### src/rtl/irq_prio_ctrl.sv
// irq_prio_ctrl: NUM_IRQ-channel nested interrupt controller.
// Requests are edge-detected into a pending latch. A channel is eligible when it is
// pending, unmasked and strictly above the highest channel in service. The highest
// eligible channel is presented with its vector address. ERET retires one level.
module irq_prio_ctrl #(
  parameter int          NUM_IRQ    = 4,
  parameter logic [31:0] VEC_BASE   = 32'h0000_0800,
  parameter logic [31:0] VEC_STRIDE = 32'h0000_0040,
  parameter int          DEPTH_W    = 5
) (
  input  logic                       clk,
  input  logic                       CLR,
  input  logic                       en,
  input  logic [NUM_IRQ-1:0]         ir_in,
  input  logic                       int_ack,
  input  logic                       eret,
  input  logic                       mask_we,
  input  logic [NUM_IRQ-1:0]         mask_wdata,
  input  logic                       gie_we,
  input  logic                       gie_wdata,
  output logic                       int_req,
  output logic [$clog2(NUM_IRQ)-1:0] int_id,
  output logic [31:0]                int_vec,
  output logic [NUM_IRQ-1:0]         pending,
  output logic [NUM_IRQ-1:0]         in_service,
  output logic [DEPTH_W-1:0]         nest_depth
);

  localparam int ID_W = $clog2(NUM_IRQ);

  logic [NUM_IRQ-1:0] ir_prev;
  logic [NUM_IRQ-1:0] mask;
  logic               gie;

  logic [NUM_IRQ-1:0] rise;
  logic [NUM_IRQ-1:0] elig;
  logic [NUM_IRQ-1:0] top_oh;
  logic [NUM_IRQ-1:0] acc_oh;
  logic [ID_W-1:0]    top_idx;
  logic [ID_W-1:0]    sel_idx;
  logic               have_is;
  logic               accept;
  logic               retire;

  // Threshold, eligibility and highest-eligible selection from registered state
  always_comb begin
    rise    = ir_in & ~ir_prev;
    top_oh  = '0;
    top_idx = '0;
    have_is = 1'b0;
    for (int unsigned i = 0; i < NUM_IRQ; i++) begin
      if (in_service[i]) begin
        top_oh    = '0;
        top_oh[i] = 1'b1;
        top_idx   = ID_W'(i);
        have_is   = 1'b1;
      end
    end
    elig    = '0;
    sel_idx = '0;
    for (int unsigned i = 0; i < NUM_IRQ; i++) begin
      elig[i] = pending[i] & mask[i] & (~have_is | (ID_W'(i) > top_idx));
      if (elig[i]) begin
        sel_idx = ID_W'(i);
      end
    end
  end

  // Presented request, channel id and handler address
  always_comb begin
    int_req = gie & (|elig);
    int_id  = int_req ? sel_idx : '0;
    int_vec = VEC_BASE + VEC_STRIDE * 32'(int_id);
  end

  // Accept and retire qualifiers plus the one-hot of the accepted channel
  always_comb begin
    accept = int_ack & int_req & en;
    retire = eret & en & have_is;
    acc_oh = '0;
    for (int unsigned i = 0; i < NUM_IRQ; i++) begin
      acc_oh[i] = accept & (int_id == ID_W'(i));
    end
  end

  // State update: edge capture, pending latch, in-service stack, config registers
  always_ff @(posedge clk) begin
    if (CLR) begin
      ir_prev    <= ir_in;
      pending    <= '0;
      in_service <= '0;
      nest_depth <= '0;
      mask       <= '1;
      gie        <= 1'b1;
    end else begin
      ir_prev <= ir_in;
      // rise is ORed last so a same-cycle set beats the accept clear
      pending    <= (pending & ~acc_oh) | rise;
      in_service <= (in_service & ~(retire ? top_oh : '0)) | acc_oh;
      case ({accept, retire})
        2'b10:   nest_depth <= nest_depth + DEPTH_W'(1);
        2'b01:   nest_depth <= nest_depth - DEPTH_W'(1);
        default: nest_depth <= nest_depth;
      endcase
      if (mask_we) begin
        mask <= mask_wdata;
      end
      if (gie_we) begin
        gie <= gie_wdata;
      end
    end
  end

endmodule
### config.mk
export PLATFORM = ihp-sg13g2
export DESIGN_NAME = irq_prio_ctrl
export DESIGN_NICKNAME = d
export VERILOG_FILES = /design/src/rtl/irq_prio_ctrl.sv
export SDC_FILE = /design/constraint.sdc
export NUM_CORES = 1
export LEC_CHECK = 0
export BUFFER_PORTS_ARGS = -buffer_cell sg13g2_buf_4
export CORE_AREA = 20 20 90 99
export CTS_BUF_LIST = sg13g2_buf_4
export DETAILED_ROUTE_END_ITERATION = 8
export DIE_AREA = 0 0 110 119
export HOLD_SLACK_MARGIN = 0.12
export PLACE_DENSITY = 0.76
export SLEW_MARGIN = 10
export SYNTH_ARGS = -nofsm -noshare
export SYNTH_HDL_FRONTEND = slang
export SYNTH_SLANG_ARGS = --single-unit
### constraint.sdc
create_clock -name clk -period 1.2 [get_ports clk]
set_clock_uncertainty 0.1 [all_clocks]
set_input_delay 0.06 -clock clk [delete_from_list [all_inputs] [get_ports clk]]
set_output_delay 0.06 -clock clk [all_outputs]
set_load 0.05 [all_outputs]
==> out/metrics.yaml, run 1 <==
outcome: "complete, but fails checks"
violations: "setup timing"
crit_start: "in_service[2]"
min-delay-start: "en"
cts.sink_count: 22
period_share_pct: 109.0
clockRootBuffer: "buf_4"
r2r_cells: 8
final_nets: 265
rsz0062_at_grt: "yes"
antenna_found_initial: 0
reg2reg_slack_ns: -0.11
final_cell_area_um2: 3536
drive_gt1_share_pct: 26.80
syn_area_per_cell_um2: 15.24
whs_ns: 0.1305
drv_fanout: 0
maxSlewViolCount: 0
cap_violations: 0
syn_area_um2: 2241
setup_viol: 10
place_hpwl_um: 4164
gp_congestion: 0.5232
ys_types: 28
hold_depth: 4
timing.final.ws_setup_ns: -0.1080
arrival_ns: 1.28
worst_pin_slew_ns: 0.1718
final_antenna_net_count: 0
cts_buffer_depth: 2
ios: 64
fp.dieArea_um2: 13090
power_mw: 1.796
seq_area_frac_synth_pct: 48.10
wl_per_cell_um: 21.24
cp-end-kind: "register"
grt_pass1_vias: 1165
r2r_end: "nest_depth[1]"
viasPerCell: 4.596
die_w_um: 110
clockPowerShare_pct: 18.2
seqPwrFrac_pct: 57.4
comb_power_share_pct: 24.4
syn_inst: 147
firstDrtPassIters: 4
worstReg2RegStart: "in_service[2]"
max_freq_ghz: 0.7645
die_h_um: 119
cts_tree: "done"
rows: 20
taps: 0
critPathKind: "register to register"
vdd_ir_drop_max_v: 0.004525
clk_latency_ns: 0.19
p_sw_mw: 0.4424
hold_viol_final: 0
start_util_pct: 42.59
cp-start-kind: "register"
n_antenna_cell: 0
power_switching_share_pct: 24.64
ys_ff_latch: 22
core_area_um2: 5262
clk_pin_slew_worst_paths_ns: 0.04
hold_class: "primary input to register"
portBuffers: 33
worstPathMaxFanout: 4
required_ns: 1.17
fin_util_pct: 67.21
power_density_nw_per_um2: 507.8
hold_end: "in_service[3]"
grt_pass1_wl_um: 8064
cts_inserted_buffers: 5
drc: 0
grt_usage_pct: 5.694
slew_headroom_pct: 93.15
internal_power_mw: 1.353
yosys_warnings: 1
dpl_cell_area_um2: 2999
final.min_clock_period_ns: 1.308
cts_max_level: 2
grt_max_degree: 8
first_iter_violations: 88
p_leak_nw: 136.9
pre_cts_ws_ns: -0.06426
routed_wirelength_um: 5310
gr-total-overflow: 0
area_growth_syn_to_layout_pct: 57.81
vias: 1149
synthesized netlist by cell type:
cell	count	area, um^2
buf_1	34	246.8
dfrbpq_1	22	1078
nor2_1	15	108.9
mux2_1	8	145.2
or2_1	8	72.58
a21oi_1	7	63.50
nand2_1	7	50.80
nor2b_1	6	54.43
o21ai_1	6	54.43
a22oi_1	5	54.24
and2_1	5	45.36
inv_1	5	27.22
mux2_2	2	39.92
nand3b_1	2	25.40
xnor2_1	2	29.03
and3_1	1	12.70
buf_2	1	9.072
nand2_2	1	10.89
nand2b_1	1	9.072
nand3_1	1	9.072
nand4_1	1	10.89
nor3_1	1	9.072
nor4_1	1	10.89
nor4_2	1	21.77
or3_1	1	12.70
tiehi	1	7.258
tielo	1	7.258
xor2_1	1	14.52
cells in the final DEF, fill, tap and decap left out:
cell type and n:
nor2b_1 5, mux2_1 8, nand2_2 2, buf_2 7
nor2_2 1, dlygate4sd3_1 18, a22oi_1 5, nand4_1 1
nor3_2 1, buf_8 4, nor4_2 1, inv_1 8
tiehi 23, a21oi_2 4, a21oi_1 3, nand2b_2 1
nand3_1 1, and2_2 1, xnor2_1 2, tielo 29
nor2_1 14, nor4_1 1, xor2_1 1, mux2_2 2
nor2b_2 1, buf_4 35, dfrbpq_2 7, dfrbpq_1 15
nand2_1 6, buf_1 21, nand3b_1 2, and3_1 1
or2_1 8, and2_1 4, o21ai_1 6, or3_1 1
critical path, cell delays in order (launching register included):
cell and delay [ns]:
dfrbpq_2 0.20, or3_1 0.18, buf_4 0.10, o21ai_1 0.11
buf_2 0.13, nand2_2 0.07, mux2_2 0.14, xor2_1 0.10
nor2_1 0.06
registers in the layout, summed over array words and instances (netlist names):
register and cells:
in_service 4, mask 4, gie 1, pending 4, ir_prev 4, nest_depth 5
what timing repair did:
| action | CTS | global route |
|---|---|---|
| pin swaps | 6 | 6 |
| setup endpoints to repair | 8 | 14 |
| hold buffers | 19 | 0 |
| endpoints found under the hold margin | 21 | 0 |
| setup buffers | 5 | 4 |
| resized for setup | 9 | 8 |
stage by stage:
step / std cells / TNS, ns
after floorplan: 197 / -0.7406
after global placement: 215 / -0.07078
after detailed placement: 215 / -0.2163
after CTS: 247 / -0.2677
after global routing: 250 / -1.349
final: 250 / -0.6002
worst max-delay path by stage:
stage,end,slack [ns],cells after the start
global placement,nest_depth[3],-0.03,7
detailed placement,nest_depth[3],-0.06,7
finish,nest_depth[1],-0.11,8
global route,nest_depth[1],-0.18,8
CTS,nest_depth[1],-0.05,8
floorplan,nest_depth[1],-0.17,7
power groups by stage:
| stage | Sequential [mW] | Clock (mW) | Combinational (mW) |
|---|---|---|---|
| 2_1_floorplan | 1.07 | 0 | 0.238 |
| 3_3_place_gp | 1.04 | 0 | 0.352 |
| 3_5_place_dp | 1.04 | 0 | 0.357 |
| 4_1_cts | 1.03 | 0.339 | 0.415 |
| 5_1_grt | 1.03 | 0.365 | 0.464 |
| 6_report | 1.03 | 0.327 | 0.438 |
cell families (layout without fill, tap and decap cells):
family | after synthesis | in the layout | share of synthesized area, %
AOI/OAI and AO/OA | 18 | 18 | 7.685
xor gates and xnor gates | 3 | 3 | 1.943
buffers and inverters | 40 | 93 | 12.63
DFF | 22 | 22 | 48.10
muxes | 10 | 10 | 8.260
other | 2 | 52 | 0.6478
and+or+nand+nor | 52 | 52 | 20.73
per-layer routing:
metal,vias up,track usage (%),routed length (um)
Metal5,-,0,0
Metal4,0,0,101
Metal1,623,-,-
Metal3,30,7.927,2061
Metal2,496,16.03,3148
layout make-up:
type / instances / area [um^2]
multi-input cells: 83 / 912.6
inverters: 5 / 27.22
clock inverters: 3 / 16.33
flip-flops and latches: 22 / 1090
repair buffers: 80 / 1040
tie cells: 52 / 377.4
clock buffers: 5 / 72.58
fillers: 251 / 1725
No activity file was read; power rests on OpenSTA's default activity.
==> inputs of run 2 (changes only) <==
--- a/config.mk
+++ b/config.mk
@@ -6,12 +6,12 @@
 export NUM_CORES = 1
 export LEC_CHECK = 0
 export BUFFER_PORTS_ARGS = -buffer_cell sg13g2_buf_4
-export CORE_AREA = 20 20 90 99
+export CORE_AREA = 20 20 86 95
 export CTS_BUF_LIST = sg13g2_buf_4
 export DETAILED_ROUTE_END_ITERATION = 8
-export DIE_AREA = 0 0 110 119
+export DIE_AREA = 0 0 106 115
 export HOLD_SLACK_MARGIN = 0.12
-export PLACE_DENSITY = 0.76
+export PLACE_DENSITY = 0.81
 export SLEW_MARGIN = 10
 export SYNTH_ARGS = -nofsm -noshare
 export SYNTH_HDL_FRONTEND = slang
==> constraint.sdc (replaced) <==
create_clock -name clk -period 1.4 [get_ports clk]
set_clock_uncertainty 0.1 [all_clocks]
set_input_delay 0.07 -clock clk [delete_from_list [all_inputs] [get_ports clk]]
set_output_delay 0.07 -clock clk [all_outputs]
set_load 0.05 [all_outputs]
==> out/metrics.yaml, run 2 (synthesis results as in run 1) <==
rows: 19
first_iter_violations: 41
drive_gt1_share_pct: 23.21
clk_latency_ns: 0.19
power_density_nw_per_um2: 460.7
ios: 64
metal4_length_um: 20
hold_viol_final: 0
gp_congestion: 0.5519
final_cell_area_um2: 3244
start_util_pct: 47.45
antenna_found_initial: 0
grt_max_degree: 9
n_antenna_cell: 0
largest_reg_flops: 5
clockPowerShare_pct: 18.8
stdcell_count: 224
critPathSlowestCell: "dfrbpq_2"
final_cell_mix: "38 x buf_4, 29 x tielo, 23 x tiehi, 17 x dfrbpq_1"
wl_metal3_um: 1946
portBuffers: 33
grt_usage_pct: 5.711
slew_headroom_pct: 93.70
viasPerCell: 4.442
pre_cts_ws_ns: 0.04224
cts_tree: "done"
dpl_cell_area_um2: 2869
cpMostUsedCell: "buf_2"
drv_fanout: 0
grt_pass1_wl_um: 7279
period_share_pct: 94.40
maxSlewViolCount: 0
grt_pass1_vias: 1089
whs_ns: 0.1360
min-delay-start: "eret"
timing.final.ws_setup_ns: 0.07837
seqPwrFrac_pct: 59.1
hold_end: "in_service[0]"
crit_chain: "or3_1, buf_2, o21ai_1, buf_2, nor3_2, and2_1, a21oi_1, mux2_1"
worstReg2RegStart: "in_service[3]"
drc: 0
max_flop_register: "nest_depth"
final_antenna_net_count: 0
power_switching_share_pct: 24.40
worstPathMaxFanout: 7
p_leak_nw: 114.9
critPathKind: "register to register"
routed_wirelength_um: 4802
final.min_clock_period_ns: 1.322
place_hpwl_um: 3947
die_h_um: 115
final_common_cell: "buf_4"
clockRootBuffer: "buf_4"
vias: 995
cts_inserted_buffers: 5
wl_per_cell_um: 21.44
required_ns: 1.37
cts_max_level: 2
taps: 0
p_sw_mw: 0.3647
cts.sink_count: 22
hold_depth: 4
core_area_um2: 4723
arrival_ns: 1.30
r2r_end: "nest_depth[3]"
routedLengthmetal2_um: 2835
area_growth_syn_to_layout_pct: 44.78
power_mw: 1.494
worst_pin_slew_ns: 0.1580
reg2reg_slack_ns: 0.08
cap_violations: 0
internal_power_mw: 1.130
setup_viol: 0
clk_pin_slew_worst_paths_ns: 0.05
fp.dieArea_um2: 12190
cp_top_family: "simple AND/OR/NAND/NOR gates"
outcome: "finished clean"
dp.cells: 199
firstDrtPassIters: 4
final_nets: 239
timing.critical_path.buf_inv: 2
cts_buffer_depth: 2
gr-total-overflow: 0
die_w_um: 106
r2r_cells: 8
critical_path.max_stage_delay_ns: 0.21
fillCellCount: 231
hold_class: "primary input to register"
comb_power_share_pct: 22.1
max_freq_ghz: 0.7566
vdd_ir_drop_max_v: 0.006104
cp-end-kind: "register"
cp-start-kind: "register"
==> run 2: changes by cell type in the layout (fill, tap and decap cells not counted), sizes merged <==
cell,change
buf,-23
dlygate4sd3,-3
==> run 2: area by class of cell <==
| type | count | area [um^2] | area share [%] |
|---|---|---|---|
| clock inverters | 3 | 16.33 | 0.5034 |
| flip-flops and latches | 22 | 1087 | 33.50 |
| repair buffers | 54 | 787.5 | 24.27 |
| multi-input cells | 83 | 876.4 | 27.01 |
| inverters | 5 | 27.22 | 0.8389 |
| tie cells | 52 | 377.4 | 11.63 |
| clock buffers | 5 | 72.58 | 2.237 |
==> run 2: repair_timing <==
action	4_1_cts	5_1_grt
setup buffers	0	2
hold buffers	15	0
gates resized for setup	0	2
endpoints found under the setup margin	0	4
endpoints found under the hold margin	20	0
==> run 2: layer usage <==
layer / GRT usage (%) / vias to the layer above / share of wire, %
Metal2: 15.71 / 420 / 59
Metal5: 0 / - / 0
Metal3: 8.204 / 6 / 41
Metal4: 0 / 0 / 0.42
Metal1: - / 569 / -
==> run 2: how the worst max path moves through the flow <==
stage	start	to	slack [ns]	depth (start not counted)
6_report	in_service[3]	nest_depth[3]	0.08	8
5_1_grt	in_service[3]	nest_depth[4]	-0.004	7
4_1_cts	in_service[3]	nest_depth[3]	0.03	7
3_5_place_dp	in_service[3]	nest_depth[3]	0.04	7
3_3_place_gp	in_service[3]	nest_depth[1]	0.11	6
2_1_floorplan	in_service[3]	nest_depth[1]	0.009	7
==> run 2: worst register-to-register path: stages, from the launching register on <==
cell,delay (ns)
dfrbpq_2,0.21
or3_1,0.18
buf_2,0.11
o21ai_1,0.10
buf_2,0.11
nor3_2,0.04
and2_1,0.08
a21oi_1,0.10
mux2_1,0.17
==> run 2: stage by stage <==
stage | setup TNS (ns) | utilization (%)
2_1_floorplan | 0 | -
3_3_place_gp | 0 | 60.74
3_5_place_dp | 0 | 60.74
4_1_cts | 0 | 67.81
5_1_grt | -0.004440 | 68.69
6_report | 0 | 68.69
==> run 2: power by group through the flow <==
stage	Sequential (mW)	Clock (mW)	Combinational, mW
floorplan	0.915	0	0.202
global placement	0.892	0	0.285
detailed placement	0.894	0	0.291
CTS	0.884	0.285	0.322
global route	0.886	0.309	0.352
finish	0.884	0.281	0.330
==> inputs of run 3 (changes only) <==
--- a/config.mk
+++ b/config.mk
@@ -6,12 +6,11 @@
 export NUM_CORES = 1
 export LEC_CHECK = 0
 export BUFFER_PORTS_ARGS = -buffer_cell sg13g2_buf_4
-export CORE_AREA = 20 20 86 95
-export CTS_BUF_LIST = sg13g2_buf_4
+export CORE_AREA = 20 20 87 96
 export DETAILED_ROUTE_END_ITERATION = 8
-export DIE_AREA = 0 0 106 115
+export DIE_AREA = 0 0 107 116
 export HOLD_SLACK_MARGIN = 0.12
-export PLACE_DENSITY = 0.81
+export PLACE_DENSITY = 0.79
 export SLEW_MARGIN = 10
 export SYNTH_ARGS = -nofsm -noshare
 export SYNTH_HDL_FRONTEND = slang
==> out/metrics.yaml, run 3 (synthesis results as in run 1) <==
arrival_ns: 1.30
antenna_found_initial: 0
seqPwrFrac_pct: 59.1
max_flop_register: "nest_depth"
stdcell_count: 224
final_cell_mix: "38 x buf_4, 29 x tielo, 23 x tiehi, 17 x dfrbpq_1, 15 x dlygate4sd3_1"
crit_chain: "or3_1, buf_2, o21ai_1, nor3_1, and2_1, a21oi_1, mux2_1"
p_sw_mw: 0.3628
viasPerCell: 4.487
hold_class: "primary input to register"
hold_viol_final: 0
top_layer: "Metal4"
n_antenna_cell: 0
cts_inserted_buffers: 5
cts_buffer_depth: 2
die_w_um: 107
period_share_pct: 94.59
clockRootBuffer: "buf_4"
portBuffers: 33
grt_usage_pct: 5.770
slew_headroom_pct: 92.58
internal_power_mw: 1.134
power_switching_share_pct: 24.24
dp.cells: 200
grt_pass1_vias: 1081
rows: 19
final_nets: 239
firstDrtPassIters: 4
first_iter_violations: 67
critPathSlowestCell: "dfrbpq_2"
hold_depth: 4
critical_path.max_stage_delay_ns: 0.21
routed_wirelength_um: 5104
metal4_length_um: 90
gr-total-overflow: 0
r2r_cells: 7
drv_fanout: 0
worstPathMaxFanout: 7
clk_pin_slew_worst_paths_ns: 0.04
final_common_cell: "buf_4"
max_freq_ghz: 0.7552
comb_power_share_pct: 22.2
gp_congestion: 0.5435
start_util_pct: 46.76
setup_viol: 0
cts_tree: "done"
vdd_ir_drop_max_v: 0.006151
clk_latency_ns: 0.19
fillCellCount: 254
wl_metal3_um: 2016
p_leak_nw: 117.3
clockPowerShare_pct: 18.7
cts.sink_count: 22
taps: 0
cp-start-kind: "register"
area_growth_syn_to_layout_pct: 44.13
cap_violations: 0
outcome: "finished clean"
drc: 0
core_area_um2: 4792
cts_max_level: 2
required_ns: 1.37
grt_pass1_wl_um: 7531
worst_pin_slew_ns: 0.1860
vias: 1005
pre_cts_ws_ns: 0.05986
critPathKind: "register to register"
power_density_nw_per_um2: 463.4
maxSlewViolCount: 0
grt_max_degree: 8
seq_area_um2: 1087
routedLengthmetal2_um: 2997
place_hpwl_um: 4092
drive_gt1_share_pct: 23.21
die_h_um: 116
ios: 64
fp.dieArea_um2: 12410
timing.final.ws_setup_ns: 0.07578
tns_ns: 0
multi_input_area_um2: 876.4
wl_per_cell_um: 22.79
final.min_clock_period_ns: 1.324
rsz0062_at_grt: "no"
cp-end-kind: "register"
final_antenna_net_count: 0
largest_reg_flops: 5
run 3: what timing repair did:
| action | in CTS | in global routing |
|---|---|---|
| setup buffers | 0 | 1 |
| resized for setup | 0 | 3 |
| hold buffers | 15 | 0 |
| hold endpoints to repair | 19 | 0 |
| endpoints found under the setup margin | 0 | 6 |
run 3: power by group through the flow:
stage               registers (mW)  clock network [mW]  logic [mW]
finish                       0.885               0.280       0.332
detailed placement           0.895                   0       0.292
CTS                          0.885               0.289       0.322
global placement             0.893                   0       0.286
floorplan                    0.915                   0       0.202
global route                 0.887               0.318       0.351
run 3: critical path: cells and delay by family, from the launching register on:
| kind | cells | cell delay [ns] |
|---|---|---|
| AO/OA/AOI/OAI | 2 | 0.28 |
| buffers and inverters | 1 | 0.11 |
| flip-flops | 1 | 0.21 |
| multiplexers | 1 | 0.17 |
| AND/OR/NAND/NOR | 3 | 0.34 |
run 3: path summary, 6_finish.rpt:
kind	from	to	slack, ns
max reg2reg	in_service[3]	nest_depth[3]	0.08
max	in_service[3]	nest_depth[3]	0.08
min reg2reg	in_service[1]	in_service[1]	0.23
min	int_ack	in_service[2]	0.14
run 3: area by class of cell:
type                    count  share of cell area (%)
repair buffers             54                   23.88
clock buffers               6                   2.472
clock inverters             2                  0.3371
tie cells                  52                   11.69
multi-input cells          83                   27.13
flip-flops and latches     22                   33.65
inverters                   5                  0.8427
run 3: metal layers:
metal	GRT usage (%)	vias up
Metal4	0	0
Metal5	0	-
Metal2	16.31	419
Metal1	-	570
Metal3	7.627	16
run 3: through the flow:
stage / power, mW / hold WS, ns / util [%] / instance area [um^2]
after global routing: 1.555 / 0.1467 / 67.40 / 3230
after floorplan: 1.117 / 0.002230 / - / 2616
after detailed placement: 1.186 / 0.06552 / 60.02 / 2876
after CTS: 1.496 / 0.1361 / 67.02 / 3211
final: 1.497 / 0.1450 / 67.40 / 3230
after global placement: 1.179 / 0.06515 / 60.02 / 2876
